`config.mk`:
```
export PLATFORM = ihp-sg13g2
export DESIGN_NAME = uart_rx
export DESIGN_NICKNAME = d
export VERILOG_FILES = /design/src/rtl/uart_rx.sv
export SDC_FILE = /design/constraint.sdc
export NUM_CORES = 1
export LEC_CHECK = 0
export BUFFER_PORTS_ARGS = -buffer_cell sg13g2_buf_2
export CAP_MARGIN = 20
export CORE_UTILIZATION = 55
export CTS_CLUSTER_SIZE = 5
export DETAILED_ROUTE_END_ITERATION = 7
export MAX_ROUTING_LAYER = Metal4
export PLACE_DENSITY = 0.76
export SLEW_MARGIN = 30
export SYNTH_ARGS = -nofsm -noshare
export SYNTH_HDL_FRONTEND = slang
export SYNTH_SLANG_ARGS = --single-unit
```
`constraint.sdc`:
```
create_clock -name clk -period 1.3 [get_ports clk]
set_input_delay 0.39 -clock clk [delete_from_list [all_inputs] [get_ports clk]]
set_output_delay 0.39 -clock clk [all_outputs]
set_load 0.01 [all_outputs]
```
`src/rtl/uart_rx.sv`:
```
// rtl/uart_rx.sv - UART receiver with a one-entry valid/ready output buffer.
// Defining UART_RX_PARITY_EN adds an even-parity bit between data and stop.
module uart_rx #(
  parameter int CLKS_PER_BIT = 5
) (
  input  logic       clk,
  input  logic       rst,
  input  logic       rx,
  output logic [7:0] data_out,
  output logic       valid,
  input  logic       ready,
  output logic       busy,
  output logic       frame_err,
  output logic       overrun,
  output logic       parity_err
);

  localparam int H  = CLKS_PER_BIT / 2;
  localparam int CW = $clog2(CLKS_PER_BIT);
  localparam logic [CW-1:0] HALF_LAST = CW'(H - 1);
  localparam logic [CW-1:0] BIT_LAST  = CW'(CLKS_PER_BIT - 1);

  localparam logic [2:0] IDLE   = 3'd0;
  localparam logic [2:0] START  = 3'd1;
  localparam logic [2:0] DATA   = 3'd2;
  localparam logic [2:0] STOP   = 3'd4;
`ifdef UART_RX_PARITY_EN
  localparam logic [2:0] PARITY = 3'd3;
`endif

  logic [2:0]    state;
  logic [CW-1:0] cnt;
  logic [2:0]    bit_idx;
  logic [7:0]    shreg;
  logic          sync1, rxs, rxs_d;
  logic          parity_bad;

`ifdef UART_RX_PARITY_EN
  logic par_bit;
  assign parity_bad = (^shreg) != par_bit;
`else
  assign parity_bad = 1'b0;
  assign parity_err = 1'b0;
`endif

  assign busy = (state != IDLE);

  always_ff @(posedge clk) begin
    if (rst) begin
      state     <= IDLE;
      cnt       <= '0;
      bit_idx   <= '0;
      shreg     <= '0;
      sync1     <= 1'b1;
      rxs       <= 1'b1;
      rxs_d     <= 1'b1;
      data_out  <= '0;
      valid     <= 1'b0;
      frame_err <= 1'b0;
      overrun   <= 1'b0;
`ifdef UART_RX_PARITY_EN
      par_bit    <= 1'b0;
      parity_err <= 1'b0;
`endif
    end else begin
      sync1     <= rx;
      rxs       <= sync1;
      rxs_d     <= rxs;
      frame_err <= 1'b0;
      overrun   <= 1'b0;
`ifdef UART_RX_PARITY_EN
      parity_err <= 1'b0;
`endif
      // A pop clears valid unless a completing byte reloads it below.
      if (valid && ready)
        valid <= 1'b0;

      case (state)
        IDLE: begin
          if (rxs_d && !rxs) begin
            state <= START;
            cnt   <= '0;
          end
        end
        START: begin
          if (cnt == HALF_LAST) begin
            cnt <= '0;
            if (!rxs) begin
              state   <= DATA;
              bit_idx <= '0;
            end else begin
              state <= IDLE;
            end
          end else begin
            cnt <= cnt + CW'(1);
          end
        end
        DATA: begin
          if (cnt == BIT_LAST) begin
            cnt     <= '0;
            shreg   <= {rxs, shreg[7:1]};
            bit_idx <= bit_idx + 3'd1;
            if (bit_idx == 3'd7) begin
`ifdef UART_RX_PARITY_EN
              state <= PARITY;
`else
              state <= STOP;
`endif
            end
          end else begin
            cnt <= cnt + CW'(1);
          end
        end
`ifdef UART_RX_PARITY_EN
        PARITY: begin
          if (cnt == BIT_LAST) begin
            cnt     <= '0;
            par_bit <= rxs;
            state   <= STOP;
          end else begin
            cnt <= cnt + CW'(1);
          end
        end
`endif
        STOP: begin
          if (cnt == BIT_LAST) begin
            cnt       <= '0;
            state     <= IDLE;
            frame_err <= !rxs;
`ifdef UART_RX_PARITY_EN
            parity_err <= parity_bad;
`endif
            if (rxs && !parity_bad) begin
              // Buffer still full and not being popped: keep the old byte.
              if (valid && !ready) begin
                overrun <= 1'b1;
              end else begin
                data_out <= shreg;
                valid    <= 1'b1;
              end
            end
          end else begin
            cnt <= cnt + CW'(1);
          end
        end
        default: state <= IDLE;
      endcase
    end
  end

endmodule

```
==> results.toml, run 1 <==
[worst_setup_path]
reg2reg_from = "state[0]"
regToRegSetupSlack_ns = 0.11
r2r_cells = 6
end_kind = "output port"
critical_path_arrival_ns = 0.83
required_ns = 0.91
crit_end = "busy"
crit_start = "state[0]"
cp_max_fo = 7
crit_type = "reg -> out"
r2r_end = "shreg[5]"
start_kind = "flip-flop"

[yosys]
synth.distinct_cells = 32
syn_area_per_cell_um2 = 17.70
synth.area.mux_share_pct = 6.448
ys.flop_type = "dfrbpq_1"
synth-warning-count = 1
ys_seq_elements = 31
synth_compound_gate_area_share_pct = 10.06
syn_area_um2 = 2814
yosysTopAreaCellShare_pct = 53.97
synth_comb_area_leader = "simple AND/OR/NAND/NOR gates"
synthXorXnorAreaFrac_pct = 1.032
ys_seq_area_share_pct = 53.97
synthCells = 159
yosysTopAreaCell = "dfrbpq_1"
synth_simple_gate_area_share_pct = 22.89
netlist_top_cells_area = "dfrbpq_1 54%, mux2_1 6.4%, a21oi_1 5.8%"

[clock_tree]
tritoncts = "done"
clockBufferDepth = 2
cts_hold_buf = 0
cts_made_buffers = 9
cts_root_buf = "buf_4"
clk_latency_ns = 0.21
clock-sinks = 31
cts_max_level = 3
clk_pin_slew_worst_paths_ns = 0.04

[timing]
fin_tns_setup_ns = 0
finalMaxSlewViolations = 0
finalHoldViolCount = 0
rsz0062_at_grt = "no"
holdWs_ns = 0.2888
skew_ns = 0.003989
worst_slew_pin_slew_ns = 0.2032
setup_viol = 0
slew-limit-headroom_pct = 91.89
max_clock_freq_ghz = 0.8206
drv_fanout = 0
min_period_ns = 1.219
period_share_pct = 93.74

[global_routing]
antenna_found_initial = 0
grt_max_degree = 9
grt_usage_pct = 7.854
grt_pass1_wl_mm = 6.796
grt_pass1_vias = 1188
grt_overflow = 0

[final_layout]
diodes = 0
final_layout_size_suffix_gt1_share_pct = 15.53
seq_area_um2 = 1519
multi_input_area_um2 = 1138
fin_nets = 224
areaGrowthSynthToFinish_pct = 16.89
fillCellCount = 237

[power]
p_leak_nw = 111.4
power_mw = 1.904
ir_drop_mv = 6.850
power.share.sequential_pct = 68.7
pwr_density_cell_nw_per_um2 = 578.7
p_int_mw = 1.603
comb_power_share_pct = 7.1
switching_share_pct = 15.80
power.switching_mw = 0.3007
p_clk_share_pct = 24.2

[detailed_routing]
ant_nets = 0
top_layer = "Metal4"
finalWirelength_mm = 4.192
route.vias.total = 1198
firstDrtPassIters = 4
wl_per_cell_um = 19.14
metal3_length_mm = 1.808
drc = 0
wl_metal4_um = 83
drt-initial-drc-count = 75
viasPerCell = 5.470
wirelength_metal2_mm = 2.300

[placement]
port_buffers = 15
gp_congestion = 0.5597
dpl.hpwl_mm = 3.208

[die]
ios = 17
die_area_um2 = 11350
chipWidth_um = 106.5
start_util_pct = 58.22
die_h_um = 106.5
rows = 18
nWellTaps = 0
coreArea_um2 = 4834

[worst_hold_path]
hold_class = "reg -> reg"

[flow_run]
maxCapViolations = 0

[outcome]
status = "completed"
## routing by layer
layer	GRT usage (%)	vias to the layer above
Metal5	-	-
Metal4	0	0
Metal3	8.667	16
Metal2	14.63	527
Metal1	-	655
## through the flow
| step | std cells | instance area [µm²] | util [%] | setup slack, ns |
|---|---|---|---|---|
| floorplan | 189 | 3032 | - | 0.2375 |
| global placement | 208 | 3143 | 65.02 | 0.1262 |
| detailed placement | 208 | 3143 | 65.02 | 0.09650 |
| CTS | 218 | 3279 | 67.83 | 0.04890 |
| global route | 219 | 3290 | 68.06 | 0.003064 |
| finish | 219 | 3290 | 68.06 | 0.08141 |
## area by class of cell
type | count | area share [%]
Sequential cell | 31 | 46.17
Tie cell | 32 | 7.060
Multi-Input combinational cell | 113 | 34.58
Clock buffer | 9 | 3.971
Inverter | 5 | 0.8825
Timing Repair Buffer | 28 | 7.170
Clock inverter | 1 | 0.1655
## cells in the mapped netlist, drive strengths merged (5+ instances only)
library cell   n
nand3          9
dfrbpq        31
nor2          11
inv            5
or2            5
nor2b         14
a21oi         18
buf            8
nand2         22
mux2          10
## how the worst min path moves through the flow
stage / start / end / slack (ns) / depth (start not counted)
after detailed placement: sync1 / rxs / 0.28 / 1
after floorplan: sync1 / rxs / 0.27 / 1
after global placement: sync1 / rxs / 0.27 / 1
final: sync1 / rxs / 0.29 / 1
after CTS: sync1 / rxs / 0.29 / 1
after global routing: sync1 / rxs / 0.29 / 1
## registers in the layout (all words and copies together) (netlist names)
| signal | cells |
|---|---|
| bit_idx | 3 |
| valid | 1 |
| rxs_d | 1 |
| shreg | 8 |
| state | 3 |
| sync1 | 1 |
| data_out | 8 |
| cnt | 3 |
| overrun | 1 |
| frame_err | 1 |
| rxs | 1 |
## critical path, cell delays in order, from the launching register on
cell and delay, ns:
dfrbpq_1 0.24, nor3_2 0.18, inv_2 0.09, buf_2 0.10
## power by group through the flow
stage / Clock [mW] / Sequential, mW / Combinational, mW
after floorplan: 0 / 1.32 / 0.121
after global placement: 0 / 1.32 / 0.119
after detailed placement: 0 / 1.32 / 0.123
after CTS: 0.478 / 1.31 / 0.123
after global routing: 0.516 / 1.31 / 0.150
final: 0.461 / 1.31 / 0.134
## repair_timing
action / in CTS / in global routing
gates resized for setup: 0 / 1
setup endpoints to repair: 0 / 3
setup buffers: 0 / 1
## cells by family (layout without fill, tap and decap cells)
kind of cell / Yosys count / count (layout)
simple gates: 73 / 73
buf+inv: 13 / 43
compound gates: 28 / 28
flops: 31 / 31
mux: 10 / 10
other cells: 2 / 32
xor+xnor: 2 / 2
## placed cells by master, fill, tap and decap left out
master / instances
tiehi: 31
buf_1: 10
a221oi_1: 3
inv_1: 5
and2_1: 1
xnor2_1: 1
tielo: 1
buf_2: 18
nand2b_1: 2
xor2_1: 1
inv_2: 1
buf_4: 9
dfrbpq_1: 31
or2_1: 5
nor3_1: 1
nor4_1: 3
nand2_2: 1
a21o_1: 3
nor3_2: 1
nand3_1: 9
o21ai_1: 3
a21oi_1: 18
nand4_1: 2
nor2b_2: 1
nor2b_1: 13
nor2_1: 8
nor2_2: 3
mux2_1: 10
a22oi_1: 1
or3_1: 1
nand2_1: 21
nand3b_1: 1
Note: power is estimated with default switching activity, not from simulation.
==> inputs of run 2 (changes only) <==
==> config.mk (replaced) <==
export PLATFORM = ihp-sg13g2
export DESIGN_NAME = uart_rx
export DESIGN_NICKNAME = d
export VERILOG_FILES = /design/src/rtl/uart_rx.sv
export SDC_FILE = /design/constraint.sdc
export NUM_CORES = 1
export LEC_CHECK = 0
export BUFFER_PORTS_ARGS = -buffer_cell sg13g2_buf_4
export CAP_MARGIN = 20
export CORE_UTILIZATION = 40
export CTS_CLUSTER_SIZE = 5
export DETAILED_ROUTE_END_ITERATION = 7
export GPL_ROUTABILITY_DRIVEN = 0
export MAX_ROUTING_LAYER = Metal4
export PLACE_DENSITY = 0.58
export SLEW_MARGIN = 30
export SYNTH_ARGS = -nofsm -noshare
export SYNTH_HDL_FRONTEND = slang
export SYNTH_SLANG_ARGS = --single-unit
==> results.toml, run 2 (synthesized netlist as in run 1, its figures left out) <==
[worst_setup_path]
regToRegSetupSlack_ns = 0.05
crit_end = "state[2]"
critical_path_arrival_ns = 1.34
cp_max_fo = 7
start_kind = "flip-flop"
required_ns = 1.40
reg2reg_from = "state[0]"
end_kind = "flip-flop"
r2r_end = "state[2]"
crit_start = "state[0]"
crit_type = "reg -> reg"
r2r_cells = 7

[worst_hold_path]
hold_depth = 1
holdCritStartpoint = "sync1"
hold_class = "reg -> reg"

[placement]
placed_area_um2 = 3241
dpl.hpwl_mm = 3.436
post-place-cells = 210
pre_cts_slack_ns = 0.07728
port_buffers = 15

[power]
power.share.sequential_pct = 67.9
p_clk_share_pct = 24.8
power.switching_mw = 0.3177
p_int_mw = 1.609
ir_drop_mv = 3.126
comb_power_share_pct = 7.4
pwr_density_cell_nw_per_um2 = 567.0
switching_share_pct = 16.49
p_leak_nw = 213.1
power_mw = 1.927

[detailed_routing]
wl_per_cell_um = 20.40
drc = 0
finalWirelength_mm = 4.528
firstDrtPassIters = 4
route.vias.total = 1219
drt-initial-drc-count = 63
viasPerCell = 5.491
ant_nets = 0

[timing]
finalWorstSetupSlack_ns = 0.05080
finalHoldViolCount = 0
min_period_ns = 1.249
skew_ns = 0.004218
setup_viol = 0
finalMaxSlewViolations = 0
drv_fanout = 0
max_clock_freq_ghz = 0.8005
slew-limit-headroom_pct = 91.20
worst_slew_pin_slew_ns = 0.2206
period_share_pct = 96.09

[final_layout]
reg.largest.list = "data_out: 8 flops, shreg: 8 flops"
fillCellCount = 401
seq_area_um2 = 1520
final_layout_size_suffix_gt1_share_pct = 16.67
fin_nets = 227
post-route-util_pct = 51.26
final_common_cell = "tiehi"
finalNonFillerCells = 222
diodes = 0
areaGrowthSynthToFinish_pct = 20.76
final_cell_mix = "31 x tiehi, 30 x dfrbpq_1, 24 x buf_4"
multi_input_area_um2 = 1138
finalInstanceArea_um2 = 3398

[outcome]
status = "completed"

[die]
start_util_pct = 42.45
ios = 17
chipWidth_um = 118.9
rows = 21
coreArea_um2 = 6630
die_area_um2 = 14130
nWellTaps = 0
die_h_um = 118.9

[clock_tree]
clock-sinks = 31
clockBufferDepth = 2
cts_max_level = 3
clk_pin_slew_worst_paths_ns = 0.04
cts_hold_buf = 0
clk_latency_ns = 0.22
tritoncts = "done"
cts_root_buf = "buf_4"
cts_made_buffers = 9

[flow_run]
maxCapViolations = 0

[global_routing]
grt_overflow = 0
antenna_found_initial = 0
grt_pass1_vias = 1254
grt_pass1_wl_mm = 7.466
grt_max_degree = 9
grt_usage_pct = 6.875
-- run 2: cell count changes in the layout (fill, tap and decap cells not counted), sizes merged --
cell  before  now
buf       37   40
-- run 2: worst min-delay path by stage --
stage,endpoint,slack [ns]
2_1_floorplan,rxs,0.27
5_1_grt,rxs,0.30
3_5_place_dp,rxs,0.28
6_report,rxs,0.29
3_3_place_gp,rxs,0.27
4_1_cts,rxs,0.29
-- run 2: per-layer routing --
metal	GRT usage, %	vias to the layer above	wire length [µm]
Metal5	-	-	0
Metal1	-	656	-
Metal3	7.423	20	1769
Metal4	0	0	86
Metal2	13.03	543	2673
-- run 2: cell type report --
class	count	area share [%]
sequential	31	44.74
inverter	5	0.8542
tie	32	6.834
clock buffer	9	3.844
multi-input combinational	113	33.48
clock inverter	1	0.1602
timing repair buffer	31	10.09
-- run 2: power by group through the flow --
| stage | combinational [mW] | clock [mW] | sequential, mW |
|---|---|---|---|
| floorplan | 0.121 | 0 | 1.32 |
| global placement | 0.129 | 0 | 1.32 |
| detailed placement | 0.133 | 0 | 1.32 |
| CTS | 0.134 | 0.500 | 1.31 |
| global route | 0.159 | 0.546 | 1.31 |
| finish | 0.142 | 0.477 | 1.31 |
-- run 2: repair_timing --
| action | in CTS | in global routing |
|---|---|---|
| endpoints found under the setup margin | 0 | 12 |
| setup buffers | 0 | 2 |
| resized for setup | 0 | 3 |
-- run 2: through the flow --
step | hold slack (ns) | TNS (ns)
6_report | 0.2925 | 0
5_1_grt | 0.3018 | -0.07860
3_3_place_gp | 0.2745 | 0
2_1_floorplan | 0.2665 | 0
4_1_cts | 0.2925 | 0
3_5_place_dp | 0.2761 | 0
-- run 2: worst max-delay path, cell delays in order (launching register included) --
cell and delay [ns]:
dfrbpq_1 0.24, buf_1 0.12, nor2b_1 0.06, a22oi_1 0.16
a221oi_1 0.20, buf_2 0.14, nand4_1 0.12, a21oi_1 0.09
==> inputs of run 3 (changes only) <==
--- a/config.mk
+++ b/config.mk
@@ -11,7 +11,6 @@
 export CTS_CLUSTER_SIZE = 5
 export DETAILED_ROUTE_END_ITERATION = 7
 export GPL_ROUTABILITY_DRIVEN = 0
-export MAX_ROUTING_LAYER = Metal4
 export PLACE_DENSITY = 0.58
 export SLEW_MARGIN = 30
 export SYNTH_ARGS = -nofsm -noshare
==> results.toml, run 3 (synthesized netlist as in run 1, its figures left out) <==
[worst_setup_path]
path_buf_inv = 2
required_ns = 1.40
crit_type = "reg -> reg"
r2r_end = "state[2]"
slowest_stage = "dfrbpq_1"
cp_max_fo = 7
crit_end = "state[2]"
end_kind = "flip-flop"
critPathTopFamily = "compound AO/OA/AOI/OAI gates"
cp.depth = 7
reg2reg_from = "state[0]"
path_cells = "buf_1 > nor2b_1 > a22oi_1 > a221oi_1 > buf_2 > nand4_1 > a21oi_1"
slowest_delay_ns = 0.24
critical_path_arrival_ns = 1.36
regToRegSetupSlack_ns = 0.04
crit_start = "state[0]"
r2r_cells = 7
start_kind = "flip-flop"

[detailed_routing]
wl_per_cell_um = 20.55
route.vias.total = 1222
metal3_length_mm = 1.784
drt-initial-drc-count = 55
finalWirelength_mm = 4.563
viasPerCell = 5.505
wirelength_metal2_mm = 2.705
drc = 0
wl_metal4_um = 73
firstDrtPassIters = 4
ant_nets = 0

[final_layout]
diodes = 0
reg.largest.list = "data_out: 8 flops, shreg: 8 flops"
final_common_cell = "tiehi"
fin_nets = 227
finalNonFillerCells = 222
final_cell_mix = "31 x tiehi, 30 x dfrbpq_1, 24 x buf_4"
fillCellCount = 401
final_layout_size_suffix_gt1_share_pct = 16.67
areaGrowthSynthToFinish_pct = 20.76
finalInstanceArea_um2 = 3398

[timing]
period_share_pct = 96.81
min_period_ns = 1.258
drv_fanout = 0
skew_ns = 0.004700
setup_viol = 0
finalMaxSlewViolations = 0
worst_slew_pin_slew_ns = 0.2197
max_clock_freq_ghz = 0.7946
slew-limit-headroom_pct = 91.24
finalHoldViolCount = 0
holdWs_ns = 0.2917

[clock_tree]
cts_hold_buf = 0
clk_pin_slew_worst_paths_ns = 0.04
tritoncts = "done"
clockBufferDepth = 2
cts_max_level = 3
clock-sinks = 31
clk_latency_ns = 0.22
cts_root_buf = "buf_4"
cts_made_buffers = 9

[placement]
port_buffers = 15
placed_area_um2 = 3241
post-place-cells = 210
dpl.hpwl_mm = 3.436

[global_routing]
grt_pass1_wl_mm = 7.430
grt_max_degree = 9
grt_pass1_vias = 1244
grt_usage_pct = 4.957
antenna_found_initial = 0
grt_overflow = 0

[die]
chipWidth_um = 118.9
die_h_um = 118.9
die_area_um2 = 14130
nWellTaps = 0
rows = 21
start_util_pct = 42.45
ios = 17
coreArea_um2 = 6630

[flow_run]
maxCapViolations = 0

[power]
ir_drop_mv = 3.129
p_leak_nw = 213.1
power_mw = 1.935
pwr_density_cell_nw_per_um2 = 569.4

[outcome]
status = "completed"

[worst_hold_path]
hold_class = "reg -> reg"
## run 3: how the worst min path moves through the flow
stage,from,end,slack (ns),cells past startpoint
global route,sync1,rxs,0.30,1
global placement,sync1,rxs,0.27,1
CTS,sync1,rxs,0.29,1
finish,sync1,rxs,0.29,1
floorplan,sync1,rxs,0.27,1
detailed placement,sync1,rxs,0.28,1
## run 3: repair_timing
item | in CTS | in global routing
resized for setup | 0 | 3
setup buffers | 0 | 2
endpoints found under the setup margin | 0 | 12
## run 3: stage by stage
stage / setup WS (ns) / utilization, % / TNS (ns)
detailed placement: 0.07728 / 48.88 / 0
floorplan: 0.2375 / - / 0
global route: -0.04035 / 51.26 / -0.07647
global placement: 0.07915 / 48.88 / 0
finish: 0.04153 / 51.26 / 0
CTS: 0.02029 / 50.93 / 0
## run 3: final cells by class
class | instances | area [µm²] | area share (%)
Clock buffer | 9 | 130.6 | 3.844
Clock inverter | 1 | 5.443 | 0.1602
Inverter | 5 | 29.03 | 0.8542
Multi-Input combinational cell | 113 | 1138 | 33.48
Sequential cell | 31 | 1520 | 44.74
Tie cell | 32 | 232.2 | 6.834
Timing Repair Buffer | 31 | 342.9 | 10.09
## run 3: report_power, final
group | switching [mW] | total [mW] | internal (mW)
registers | 0.0115 | 1.31 | 1.30
clock network | 0.229 | 0.484 | 0.255
logic | 0.0855 | 0.143 | 0.0578
total | 0.326 | 1.93 | 1.61
## run 3: worst reg2reg max path, delay by kind of cell, from the launching register on
kind,cells,stage delay (ns)
AOI/OAI and AO/OA,3,0.45
buffers and inverters,2,0.26
DFF,1,0.24
and+or+nand+nor,2,0.18
## run 3: routing by layer
layer | global-route usage (%) | up-vias | share of wire, %
Metal5 | 0 | - | 0
Metal2 | 13.36 | 553 | 59
Metal1 | - | 657 | -
Metal4 | 0 | 0 | 1.6
Metal3 | 7.219 | 12 | 39
